--- src/rtl/mem_port_arbiter_if.sv ---
// Bundle of the signals between the memory-port arbiter, its two requesters
// (instruction fetch and data access) and the shared memory.
//   master : requester / memory side (drives requests and mem_ready)
//   slave  : arbiter side (drives grant select, memory strobes, ack/err pulses)
//   req_if, req_mem   fetch / data request, held until ack or err
//   we_mem            data-side write enable, sampled at grant
//   mem_ready         memory has completed the current access
//   sel               external 2:1 mux select (0 = IF, 1 = MEM)
//   mem_req, mem_we   access valid / write enable to memory
//   ack_*, err_*      one-cycle completion / timeout pulses per requester
//   busy              transaction in flight
interface mem_port_arbiter_if;
   logic req_if;
   logic req_mem;
   logic we_mem;
   logic mem_ready;
   logic sel;
   logic mem_req;
   logic mem_we;
   logic ack_if;
   logic ack_mem;
   logic err_if;
   logic err_mem;
   logic busy;

   modport master (
      output req_if, req_mem, we_mem, mem_ready,
      input  sel, mem_req, mem_we, ack_if, ack_mem, err_if, err_mem, busy
   );

   modport slave (
      input  req_if, req_mem, we_mem, mem_ready,
      output sel, mem_req, mem_we, ack_if, ack_mem, err_if, err_mem, busy
   );
endinterface

--- src/rtl/mem_port_arbiter.sv ---
// Arbiter for the single unified memory port shared by instruction fetch
// (requester 0) and data access (requester 1). Data has fixed priority; a
// burst counter forces fetch to win after MAX_DATA_BURST data grants taken
// while fetch was waiting. A timeout aborts a transaction the memory never
// completes.
//   clk  rising-edge clock
//   rst  synchronous, active-high reset
//   bus  mem_port_arbiter_if.slave (requests, memory handshake, ack/err)
//
// state | meaning
// IDLE  | no access in flight; arbitrate when any request is present
// BUSY  | access in flight; wait for mem_ready or timer terminal count
module mem_port_arbiter #(
   parameter int MAX_DATA_BURST = 4,
   parameter int TIMEOUT        = 16
) (
   input  logic              clk,
   input  logic              rst,
   mem_port_arbiter_if.slave bus
);
   typedef enum logic {
      IDLE = 1'b0,
      BUSY = 1'b1
   } state_t;

   localparam logic [3:0] BURST_MAX  = 4'(MAX_DATA_BURST);
   localparam logic [7:0] TIMER_LOAD = 8'(TIMEOUT - 1);

   state_t     state_q, state_d;
   logic       sel_q, sel_d;
   logic       we_q, we_d;
   logic [3:0] burst_cnt_q, burst_cnt_d;
   logic [7:0] timer_q, timer_d;

   logic win_if;
   logic in_busy;
   logic tmo;
   logic live;

   assign win_if  = bus.req_if & (~bus.req_mem | (burst_cnt_q == BURST_MAX));
   assign in_busy = (state_q == BUSY);
   // Timer counts down from TIMEOUT-1 loaded at grant, so terminal count 0
   // lands in the TIMEOUT-th BUSY cycle. mem_ready in that cycle wins.
   assign tmo     = in_busy & ~bus.mem_ready & (timer_q == 8'd0);
   // Outputs are forced low while rst is high so an access abandoned by
   // reset never produces a completion pulse.
   assign live    = in_busy & ~rst;

   always_ff @(posedge clk) begin
      if (rst) begin
         state_q     <= IDLE;
         sel_q       <= 1'b0;
         we_q        <= 1'b0;
         burst_cnt_q <= '0;
         timer_q     <= '0;
      end else begin
         state_q     <= state_d;
         sel_q       <= sel_d;
         we_q        <= we_d;
         burst_cnt_q <= burst_cnt_d;
         timer_q     <= timer_d;
      end
   end

   always_comb begin
      state_d     = state_q;
      sel_d       = sel_q;
      we_d        = we_q;
      burst_cnt_d = burst_cnt_q;
      timer_d     = timer_q;
      case (state_q)
         IDLE: begin
            if (bus.req_if | bus.req_mem) begin
               state_d = BUSY;
               sel_d   = ~win_if;
               we_d    = ~win_if & bus.we_mem;
               timer_d = TIMER_LOAD;
               // Only data grants taken while fetch waits count toward
               // starvation; any other grant restarts the count.
               if (win_if || !bus.req_if) begin
                  burst_cnt_d = '0;
               end else if (burst_cnt_q != BURST_MAX) begin
                  burst_cnt_d = burst_cnt_q + 4'd1;
               end
            end
         end
         BUSY: begin
            if (bus.mem_ready || tmo) begin
               state_d = IDLE;
               timer_d = '0;
            end else begin
               timer_d = timer_q - 8'd1;
            end
         end
      endcase
   end

   always_comb begin
      bus.busy    = live;
      bus.mem_req = live;
      bus.sel     = sel_q & ~rst;
      bus.mem_we  = we_q & ~rst;
      bus.ack_if  = live & ~sel_q & bus.mem_ready;
      bus.ack_mem = live & sel_q & bus.mem_ready;
      bus.err_if  = live & ~sel_q & tmo;
      bus.err_mem = live & sel_q & tmo;
   end
endmodule

--- src/flat_wrapper.sv ---
// flat-port wrapper written by rule: the top's interface ports become plain ports
module mem_port_arbiter_flat 
#(
   parameter int MAX_DATA_BURST = 4,
   parameter int TIMEOUT        = 16
)
  (clk, rst, bus_req_if, bus_req_mem, bus_we_mem, bus_mem_ready, bus_sel, bus_mem_req, bus_mem_we, bus_ack_if, bus_ack_mem, bus_err_if, bus_err_mem, bus_busy);
  mem_port_arbiter_if bus_i ();
  input  logic clk;
  input  logic rst;
  input wire logic [$bits(bus_i.req_if)-1:0] bus_req_if;
  input wire logic [$bits(bus_i.req_mem)-1:0] bus_req_mem;
  input wire logic [$bits(bus_i.we_mem)-1:0] bus_we_mem;
  input wire logic [$bits(bus_i.mem_ready)-1:0] bus_mem_ready;
  output wire logic [$bits(bus_i.sel)-1:0] bus_sel;
  output wire logic [$bits(bus_i.mem_req)-1:0] bus_mem_req;
  output wire logic [$bits(bus_i.mem_we)-1:0] bus_mem_we;
  output wire logic [$bits(bus_i.ack_if)-1:0] bus_ack_if;
  output wire logic [$bits(bus_i.ack_mem)-1:0] bus_ack_mem;
  output wire logic [$bits(bus_i.err_if)-1:0] bus_err_if;
  output wire logic [$bits(bus_i.err_mem)-1:0] bus_err_mem;
  output wire logic [$bits(bus_i.busy)-1:0] bus_busy;
  assign bus_i.req_if = bus_req_if;
  assign bus_i.req_mem = bus_req_mem;
  assign bus_i.we_mem = bus_we_mem;
  assign bus_i.mem_ready = bus_mem_ready;
  assign bus_sel = bus_i.sel;
  assign bus_mem_req = bus_i.mem_req;
  assign bus_mem_we = bus_i.mem_we;
  assign bus_ack_if = bus_i.ack_if;
  assign bus_ack_mem = bus_i.ack_mem;
  assign bus_err_if = bus_i.err_if;
  assign bus_err_mem = bus_i.err_mem;
  assign bus_busy = bus_i.busy;
  mem_port_arbiter #(.MAX_DATA_BURST(MAX_DATA_BURST), .TIMEOUT(TIMEOUT)) u_core (.clk(clk), .rst(rst), .bus(bus_i));
endmodule
--- config.mk ---
export PLATFORM = asap7
export DESIGN_NAME = mem_port_arbiter_flat
export DESIGN_NICKNAME = d
export VERILOG_FILES = /design/src/rtl/mem_port_arbiter_if.sv /design/src/rtl/mem_port_arbiter.sv /design/src/flat_wrapper.sv
export SDC_FILE = /design/constraint.sdc
export NUM_CORES = 1
export LEC_CHECK = 0
export BUFFER_PORTS_ARGS = -buffer_cell BUFx2_ASAP7_75t_R
export CAP_MARGIN = 15
export CORE_UTILIZATION = 50
export CORNER = BC
export CTS_CLUSTER_SIZE = 40
export DETAILED_ROUTE_END_ITERATION = 10
export HOLD_SLACK_MARGIN = 10.0
export MAX_ROUTING_LAYER = M5
export PLACE_DENSITY = 0.83
export SETUP_SLACK_MARGIN = 2.0
export SLEW_MARGIN = 30
export SYNTH_ARGS = -nofsm -noshare
export SYNTH_HDL_FRONTEND = slang
export SYNTH_SLANG_ARGS = --single-unit
--- constraint.sdc ---
# times in ps, capacitances in fF
create_clock -name clk -period 150 [get_ports clk]
set_input_delay 15 -clock clk [delete_from_list [all_inputs] [get_ports clk]]
set_output_delay 15 -clock clk [all_outputs]
set_load 5 [all_outputs]
==> results of run 1 <==
[kinds of logic (layout without fill, tap and decap cells)]
family	count (synthesis)	after routing	share of synthesized area
AOI/OAI and AO/OA	30	30	0.2813
and+or+nand+nor	35	35	0.2720
xor gates and xnor gates	1	1	0.01273
DFF	15	15	0.3472
buffers and inverters	15	59	0.08681
[cell usage in the layout, fill, tap and decap left out, types with 3 or more instances in the layout]
cell / instances
OA21x2: 5
BUFx3: 27
AND3x1: 6
INVx1: 9
OAI21x1: 6
AND2x2: 4
AO21x1: 7
NAND2x1: 5
BUFx2: 12
BUFx6f: 10
DFFHQNx1: 14
NOR2x1: 4
AOI21x1: 3
OA211x2: 3
AND4x1: 4
[report_power, final]
part / switching (mW) / internal, mW / total [mW]
Combinational: 0.0684 / 0.0833 / 0.152
Sequential: 0.00809 / 0.162 / 0.170
Clock: 0.0507 / 0.0356 / 0.0863
Total: 0.127 / 0.281 / 0.408
[per-stage QoR]
| step | area (µm²) | worst slack, ps | util |
|---|---|---|---|
| 3_5_place_dp | 15.50 | -22.78 | 0.6419 |
| 6_report | 18.05 | -51.11 | 0.7476 |
| 2_1_floorplan | 12.71 | -12.80 | - |
| 5_1_grt | 18.05 | -55.89 | 0.7476 |
| 4_1_cts | 17.39 | -49.32 | 0.7204 |
| 3_3_place_gp | 15.50 | -20.29 | 0.6419 |
[cells in the mapped netlist]
cell type / instances
AND3x1: 6
BUFx2: 2
AOI21x1: 3
AOI211x1: 1
INVx1: 9
AND5x2: 1
DFFHQNx1: 15
NAND2x1: 5
AO22x1: 1
AND2x2: 4
OR4x1: 1
OR2x2: 2
AND3x2: 2
AND4x1: 4
OA211x2: 3
OR3x1: 3
OA21x2: 5
AOI221x1: 2
XOR2x2: 1
AND4x2: 1
OR2x4: 1
OAI21x1: 6
INVx6: 1
OA31x2: 1
BUFx6f: 3
AO21x1: 8
NOR2x1: 5
[worst max-delay path by stage]
stage | cells after the start | startpoint | to | slack (ps)
final | 5 | u_core.timer_q[2] | bus_err_if | -51
after global routing | 5 | u_core.timer_q[3] | bus_err_if | -56
after CTS | 5 | u_core.timer_q[4] | bus_err_if | -49
after detailed placement | 5 | u_core.timer_q[2] | bus_err_if | -23
after global placement | 5 | u_core.timer_q[2] | bus_err_if | -20
after floorplan | 5 | u_core.in_busy | u_core.burst_cnt_q[3] | -13
[area by class of cell]
class,instances,area share
Multi-Input combinational cell,66,0.4103
Timing Repair Buffer,45,0.2439
Sequential cell,15,0.2431
Tap cell,36,0.05816
Inverter,10,0.02827
Clock buffer,4,0.01616
[worst min-delay path: stages]
cell,delay (ps)
BUFx2,10
BUFx2,22
AOI21x1,8
[registers in the layout (all words and copies together), names as in the netlist]
register and count:
u_core.timer_q 8, u_core.burst_cnt_q 4, u_core.in_busy 1, u_core.sel_q 1, u_core.we_q 1
[routing by layer]
| metal | global-route usage | wire length (µm) | vias to the layer above | part of all wire |
|---|---|---|---|---|
| M5 | 0.02498 | 5 | 0 | 0.017 |
| M7 | - | 0 | - | 0 |
| M1 | - | - | 426 | - |
| M4 | 0.01938 | 24 | 6 | 0.080 |
| M2 | 0.1563 | 108 | 572 | 0.36 |
| M6 | - | 0 | 0 | 0 |
| M3 | 0.1535 | 161 | 55 | 0.54 |
[timing repair]
action,in CTS,in global routing
resized for setup,24,3
hold buffers,1,0
setup buffers,9,10
pin swaps,10,8
hold endpoints to repair,5,0
setup endpoints to repair,12,18
==> results.cfg, run 1 <==
[floorplan]
core.rowCount = 18
die_area_um2 = 49.27
coreArea_um2 = 24.14
pin_count = 14
initial_core_util = 0.5217
die_w_um = 7.019
die_h_um = 7.019

[power_and_ir_drop]
ir_drop_v = 0.009273
p_total_mw = 0.4082
powerDensity_nw_per_um2 = 22610
leakagePower_nw = 12.03

[global_route]
grt_max_degree = 11
grt.overflow.total = 0
grt_pass1_vias = 1000
grt_pass1_wl_um = 458
grtUsageTotal = 0.09516

[placed_design]
portBuffers = 13
dpl.hpwl_um = 186.4
gp_congestion = 0.4917
dp_cells = 155

[critical_path]
worstSetupEndpointType = output pin
worstPathMaxFanout = 2
reg2reg_from = u_core.in_busy
rr_worst_depth = 6
worstPathCellList = AND5x2 -> AND3x1 -> AND3x1 -> AND3x4 -> BUFx6f
cpMostUsedCell = AND3x1
r2r_slack_ps = -11
crit_family = simple AND/OR/NAND/NOR gates
rr_endpoint = u_core.burst_cnt_q[3]
path_buf_inv = 1
start_kind = register
worst_path_largest_cell_delay_ps = 43
required_ps = 135
cp_data_arrival_time_ps = 186
worstSetupPathType = register to output pin
slowest_stage = DFFHQNx1

[drt]
drt-wirelength-per-cell_um = 1.705
antenna_left = 0
dr.pass1.iters = 2
post-route-drc-count = 0
routed_wl_um = 300
detail_route.vias_per_cell = 6.017
num_vias = 1059
drt_iter0_markers = 37

[synthesis]
ys_warn_count = 1
synth_top_area_frac = 0.3472
synth_nets = 102
ys_seq_area_frac = 0.3472
yosysTopAreaCell = DFFHQNx1
synthTopCellsByArea = DFFHQNx1 (35%), AO21x1 (5.6%), OAI21x1 (5.6%)
synthDistinctLibCells = 27
synthCells = 96
synth_seq_cells = 15
avgSynthCellArea_um2 = 0.1312
synth_area_um2 = 12.60

[timing]
finalSetupTns_ps = -202.1
rsz0062_at_grt = yes
layout_setup_ws_ps = -51.11
whs_ps = 10.83
finalSetupViolations = 16
slew_headroom = 0.8367
worstMarginPinSlew_ps = 52.25
timing_hold_violations_final = 0
finalCritPeriodShare = 1.341
slew_violations = 0
min_period_ps = 201.1
fmax_mhz = 4972
fin_skew_ps = 1.828

[final_layout]
drive_gt1_frac = 0.5357
multiInputGateArea_um2 = 7.407
fin_nets = 147
fillers = 91
fin_cells = 176
diodes = 0
ff_latch_area_um2 = 4.389
syn_to_final_growth_pct = 43.29

[clock_network]
clk_path_buf_depth = 2
clock_sinks = 15
cts_inserted_buffers = 3
tritoncts = done
insertion_delay_ps = 32
h-tree-depth = 1
root_buffer = BUFx2
clkTransAtPathRegs_ps = 21

[hold_path]
hold_end = u_core.timer_q[5]
hold_class = input pin to register
worstHoldStart = rst
min_path_cells = 3

[run]
cap_viol_max_count = 0

[status]
violations = setup timing
status = finished with violations
No activity file was read; power rests on OpenSTA's default activity.
==> inputs of run 2 (changes only) <==
--- a/config.mk
+++ b/config.mk
@@ -15,6 +15,7 @@
 export MAX_ROUTING_LAYER = M5
 export PLACE_DENSITY = 0.83
 export SETUP_SLACK_MARGIN = 2.0
+export SKIP_LAST_GASP = 1
 export SLEW_MARGIN = 30
 export SYNTH_ARGS = -nofsm -noshare
 export SYNTH_HDL_FRONTEND = slang
==> results.cfg, run 2 (synthesis gave the netlist of run 1 again) <==
[status]
status = finished with violations
violations = setup timing

[run]
cap_viol_max_count = 0

[clock_network]
clk_path_buf_depth = 2
h-tree-depth = 1
cts_inserted_buffers = 3
root_buffer = BUFx2
tritoncts = done
clkTransAtPathRegs_ps = 21
insertion_delay_ps = 32
clock_sinks = 15

[power_and_ir_drop]
p_total_mw = 0.4081
powerDensity_nw_per_um2 = 22610
ir_drop_v = 0.009276
leakagePower_nw = 12.03

[final_layout]
layout.cells.most_common = BUFx3
largest_registers = u_core.timer_q: 8 flops, u_core.burst_cnt_q: 4 flops
layout_common_cells = BUFx3 (27), DFFHQNx1 (14), BUFx2 (12)
largest_register_ffs = 8
regMostFlops = u_core.timer_q
syn_to_final_growth_pct = 43.29
diodes = 0
drive_gt1_frac = 0.5357
fin_nets = 147

[critical_path]
reg2reg_from = u_core.in_busy
required_ps = 135
worstSetupPathType = register to output pin
worstSetupEndpointType = output pin
start_kind = register
r2r_slack_ps = -11
rr_endpoint = u_core.burst_cnt_q[3]
rr_worst_depth = 6
cp_data_arrival_time_ps = 186
worstPathMaxFanout = 2

[drt]
num_vias = 1066
drt_iter0_markers = 34
post-route-drc-count = 0
routed_wl_um = 299
dr.pass1.iters = 2
detail_route.vias_per_cell = 6.057
drt-wirelength-per-cell_um = 1.699
antenna_left = 0

[timing]
finalSetupViolations = 16
min_period_ps = 200.9
fin_skew_ps = 1.849
rsz0062_at_grt = yes
slew_violations = 0
layout_setup_ws_ps = -50.93
finalCritPeriodShare = 1.340
worstMarginPinSlew_ps = 52.20
slew_headroom = 0.8369
whs_ps = 10.86
fmax_mhz = 4977
timing_hold_violations_final = 0

[floorplan]
die_w_um = 7.019
coreArea_um2 = 24.14
initial_core_util = 0.5217
pin_count = 14
core.rowCount = 18
die_area_um2 = 49.27
die_h_um = 7.019

[global_route]
grt_pass1_wl_um = 459
grtUsageTotal = 0.09535
grt_max_degree = 11
grt_pass1_vias = 994
grt.overflow.total = 0

[hold_path]
min_path_cells = 3
hold_class = input pin to register
hold_end = u_core.timer_q[5]
worstHoldStart = rst

[placed_design]
portBuffers = 13
dpl.hpwl_um = 186.4
gp_congestion = 0.4917
==> run 2: power breakdown <==
group	switching, mW	internal (mW)	total (mW)	leakage, nW
Combinational	0.0683	0.0833	0.152	9.39
Clock	0.0507	0.0356	0.0863	0.174
Sequential	0.00808	0.162	0.170	2.47
Total	0.127	0.281	0.408	12.0
==> run 2: worst max-delay path by stage <==
stage	start	endpoint	slack, ps
2_1_floorplan	u_core.in_busy	u_core.burst_cnt_q[3]	-13
3_3_place_gp	u_core.timer_q[2]	bus_err_if	-20
3_5_place_dp	u_core.timer_q[2]	bus_err_if	-23
4_1_cts	u_core.timer_q[4]	bus_err_if	-49
5_1_grt	u_core.timer_q[3]	bus_err_if	-56
6_report	u_core.timer_q[2]	bus_err_if	-51
==> run 2: through the flow <==
step | utilization | cells | setup TNS [ps] | setup slack [ps] | cell area [µm²]
floorplan | - | 96 | -34.18 | -12.80 | 12.71
global route | 0.7476 | 176 | -255.8 | -55.89 | 18.05
detailed placement | 0.6419 | 155 | -55.92 | -22.78 | 15.50
finish | 0.7476 | 176 | -203.4 | -50.93 | 18.05
CTS | 0.7204 | 169 | -164.6 | -49.32 | 17.39
global placement | 0.6419 | 155 | -48.68 | -20.29 | 15.50
==> run 2: cell type report <==
cell class                      count  area [µm²]
Clock buffer                        4      0.2916
Fill cell                          91       6.094
Inverter                           10      0.5103
Multi-Input combinational cell     66       7.407
Sequential cell                    15       4.389
Tap cell                           36       1.050
Timing Repair Buffer               45       4.403
==> run 2: worst max-delay path: stages (launching register included) <==
cell and delay [ps]:
DFFHQNx1 43, AND5x2 31, AND3x1 21, AND3x1 23, AND3x4 21, BUFx6f 13
==> run 2: layer usage <==
| layer | part of all wire | vias up | GRT usage | wire length, µm |
|---|---|---|---|---|
| M2 | 0.35 | 574 | 0.1571 | 106 |
| M1 | - | 426 | - | - |
| M7 | 0 | - | - | 0 |
| M5 | 0.017 | 0 | 0.02498 | 5 |
| M4 | 0.087 | 6 | 0.01938 | 26 |
| M6 | 0 | 0 | - | 0 |
| M3 | 0.54 | 60 | 0.1535 | 160 |
==> run 2: what timing repair did <==
| item | 4_1_cts | 5_1_grt |
|---|---|---|
| hold buffers | 1 | 0 |
| setup buffers | 9 | 10 |
| cloned | 0 | 0 |
| setup endpoints to repair | 12 | 18 |
| resized for setup | 24 | 3 |
| pin swaps | 9 | 7 |
| hold endpoints to repair | 5 | 0 |
==> inputs of run 3 (changes only) <==
--- a/config.mk
+++ b/config.mk
@@ -6,13 +6,12 @@
 export NUM_CORES = 1
 export LEC_CHECK = 0
 export BUFFER_PORTS_ARGS = -buffer_cell BUFx2_ASAP7_75t_R
-export CAP_MARGIN = 15
+export CORE_MARGIN = 0.75
 export CORE_UTILIZATION = 50
 export CORNER = BC
 export CTS_CLUSTER_SIZE = 40
 export DETAILED_ROUTE_END_ITERATION = 10
 export HOLD_SLACK_MARGIN = 10.0
-export MAX_ROUTING_LAYER = M5
 export PLACE_DENSITY = 0.83
 export SETUP_SLACK_MARGIN = 2.0
 export SKIP_LAST_GASP = 1
==> results.cfg, run 3 (synthesis gave the netlist of run 1 again) <==
[power_and_ir_drop]
p_switching_mw = 0.1311
switching_share = 0.2929
seqPwrFrac = 0.381
ir_drop_v = 0.01615
powerDensity_nw_per_um2 = 24740
power.internal_mw = 0.3165
pwr-share-comb = 0.341
p_clk_frac = 0.278
leakagePower_nw = 11.90

[clock_network]
clock_sinks = 15
cts_inserted_buffers = 3
clk_path_buf_depth = 2
clkTransAtPathRegs_ps = 21
h-tree-depth = 1
root_buffer = BUFx2
insertion_delay_ps = 33
tritoncts = done

[critical_path]
worstSetupEndpointType = output pin
cpMostUsedCell = AND3x1
start_kind = register
cp_data_arrival_time_ps = 189
path_buf_inv = 1
crit_path_start = u_core.timer_q[3]
crit_family = simple AND/OR/NAND/NOR gates
reg2reg_from = u_core.in_busy
worstSetupPathType = register to output pin
worst_path_largest_cell_delay_ps = 43
required_ps = 135
slowest_stage = DFFHQNx1
worstPathCellList = AND5x2 -> AND3x1 -> AND3x1 -> AND3x4 -> BUFx6f
r2r_slack_ps = -19
worstPathMaxFanout = 2

[placed_design]
dp_cells = 156
portBuffers = 13
gp_congestion = 0.5123
dpl.hpwl_um = 176.6

[drt]
dr.pass1.iters = 4
detail_route.vias_per_cell = 6.240
post-route-drc-count = 0
drt-wirelength-per-cell_um = 1.766
drt_iter0_markers = 12
routed_wl_um = 309
antenna_left = 0
num_vias = 1092

[hold_path]
hold_class = input pin to register
worstHoldStart = bus_req_if

[floorplan]
die_w_um = 6.519
die_area_um2 = 42.50
coreArea_um2 = 24.14
pin_count = 14
core.rowCount = 18
initial_core_util = 0.5217
die_h_um = 6.519

[final_layout]
layout_common_cells = BUFx3 (22), DFFHQNx1 (14), BUFx2 (13)
fillers = 91
syn_to_final_growth_pct = 43.64
largest_registers = u_core.timer_q: 8 flops, u_core.burst_cnt_q: 4 flops
layout.cells.most_common = BUFx3
largest_register_ffs = 8
fin_cells = 175
fin_nets = 146
regMostFlops = u_core.timer_q
final_util = 0.7494
multiInputGateArea_um2 = 7.290
drive_gt1_frac = 0.5180
ff_latch_area_um2 = 4.389
diodes = 0

[status]
status = finished with violations
violations = setup timing

[timing]
layout_setup_ws_ps = -53.79
timing_hold_violations_final = 0
min_period_ps = 203.8
finalSetupViolations = 15
slew_violations = 0
rsz0062_at_grt = yes
slew_headroom = 0.8314
finalCritPeriodShare = 1.359
fmax_mhz = 4907
fin_skew_ps = 2.452
worstMarginPinSlew_ps = 53.96

[run]
cap_viol_max_count = 0

[global_route]
grt_pass1_wl_um = 452
grtUsageTotal = 0.08576
grt_pass1_vias = 1033
grt.overflow.total = 0
grt_max_degree = 11
## run 3: changes by cell type in the layout (fill, tap and decap cells not counted), sizes merged
cell  change
BUF       -1
## run 3: path summary, 6_finish.rpt
| kind | end | cells after the start |
|---|---|---|
| worst min-delay path | u_core.burst_cnt_q[0] | 3 |
| worst max-delay path | bus_err_if | 5 |
| worst max register to register | u_core.burst_cnt_q[3] | 7 |
| worst min register to register | u_core.timer_q[7] | 2 |
## run 3: power by group through the flow
stage | registers (mW) | clock network [mW] | logic (mW)
after global routing | 0.171 | 0.129 | 0.157
final | 0.170 | 0.125 | 0.153
after detailed placement | 0.177 | 0 | 0.116
after floorplan | 0.177 | 0 | 0.0828
after CTS | 0.170 | 0.124 | 0.136
after global placement | 0.176 | 0 | 0.115
## run 3: layout make-up
class / count / area share
clock buffer: 4 / 0.02498
inverter: 10 / 0.02820
multi-input combinational: 66 / 0.4029
sequential: 15 / 0.2425
tap: 36 / 0.05802
timing repair buffer: 44 / 0.2434
## run 3: timing repair
item	in CTS	in global routing
pin swaps	6	10
hold buffers	3	0
setup endpoints to repair	9	17
hold endpoints to repair	5	0
setup buffers	7	8
gates resized for setup	19	5
## run 3: routing by layer
layer	routed length, µm	GRT usage	vias to the layer above
M5	5	0.02301	0
M3	164	0.1975	75
M1	-	-	424
M4	28	0.02823	6
M6	0	0	0
M7	0	0	-
M2	111	0.1636	587
## run 3: worst reg2reg max path, delay by kind of cell (launching register included)
family / cells / stage delay [ps]
and+or+nand+nor: 2 / 48
AOI/OAI and AO/OA: 1 / 9
buffers and inverters: 3 / 41
DFF: 1 / 41
xor gates and xnor gates: 1 / 26
## run 3: through the flow
stage                     cell area, µm²  TNS (ps)  hold slack [ps]  power, mW  setup slack (ps)
final                              18.09    -244.5            16.56     0.4476            -53.79
after global routing               18.09    -308.3            15.66     0.4568            -57.84
after CTS                          17.39    -164.5            13.77     0.4302            -49.40
after detailed placement           15.64    -50.79            34.18     0.2924            -22.41
after global placement             15.64    -43.97            33.96     0.2909            -20.26
after floorplan                    12.71    -34.18            30.99     0.2602            -12.80
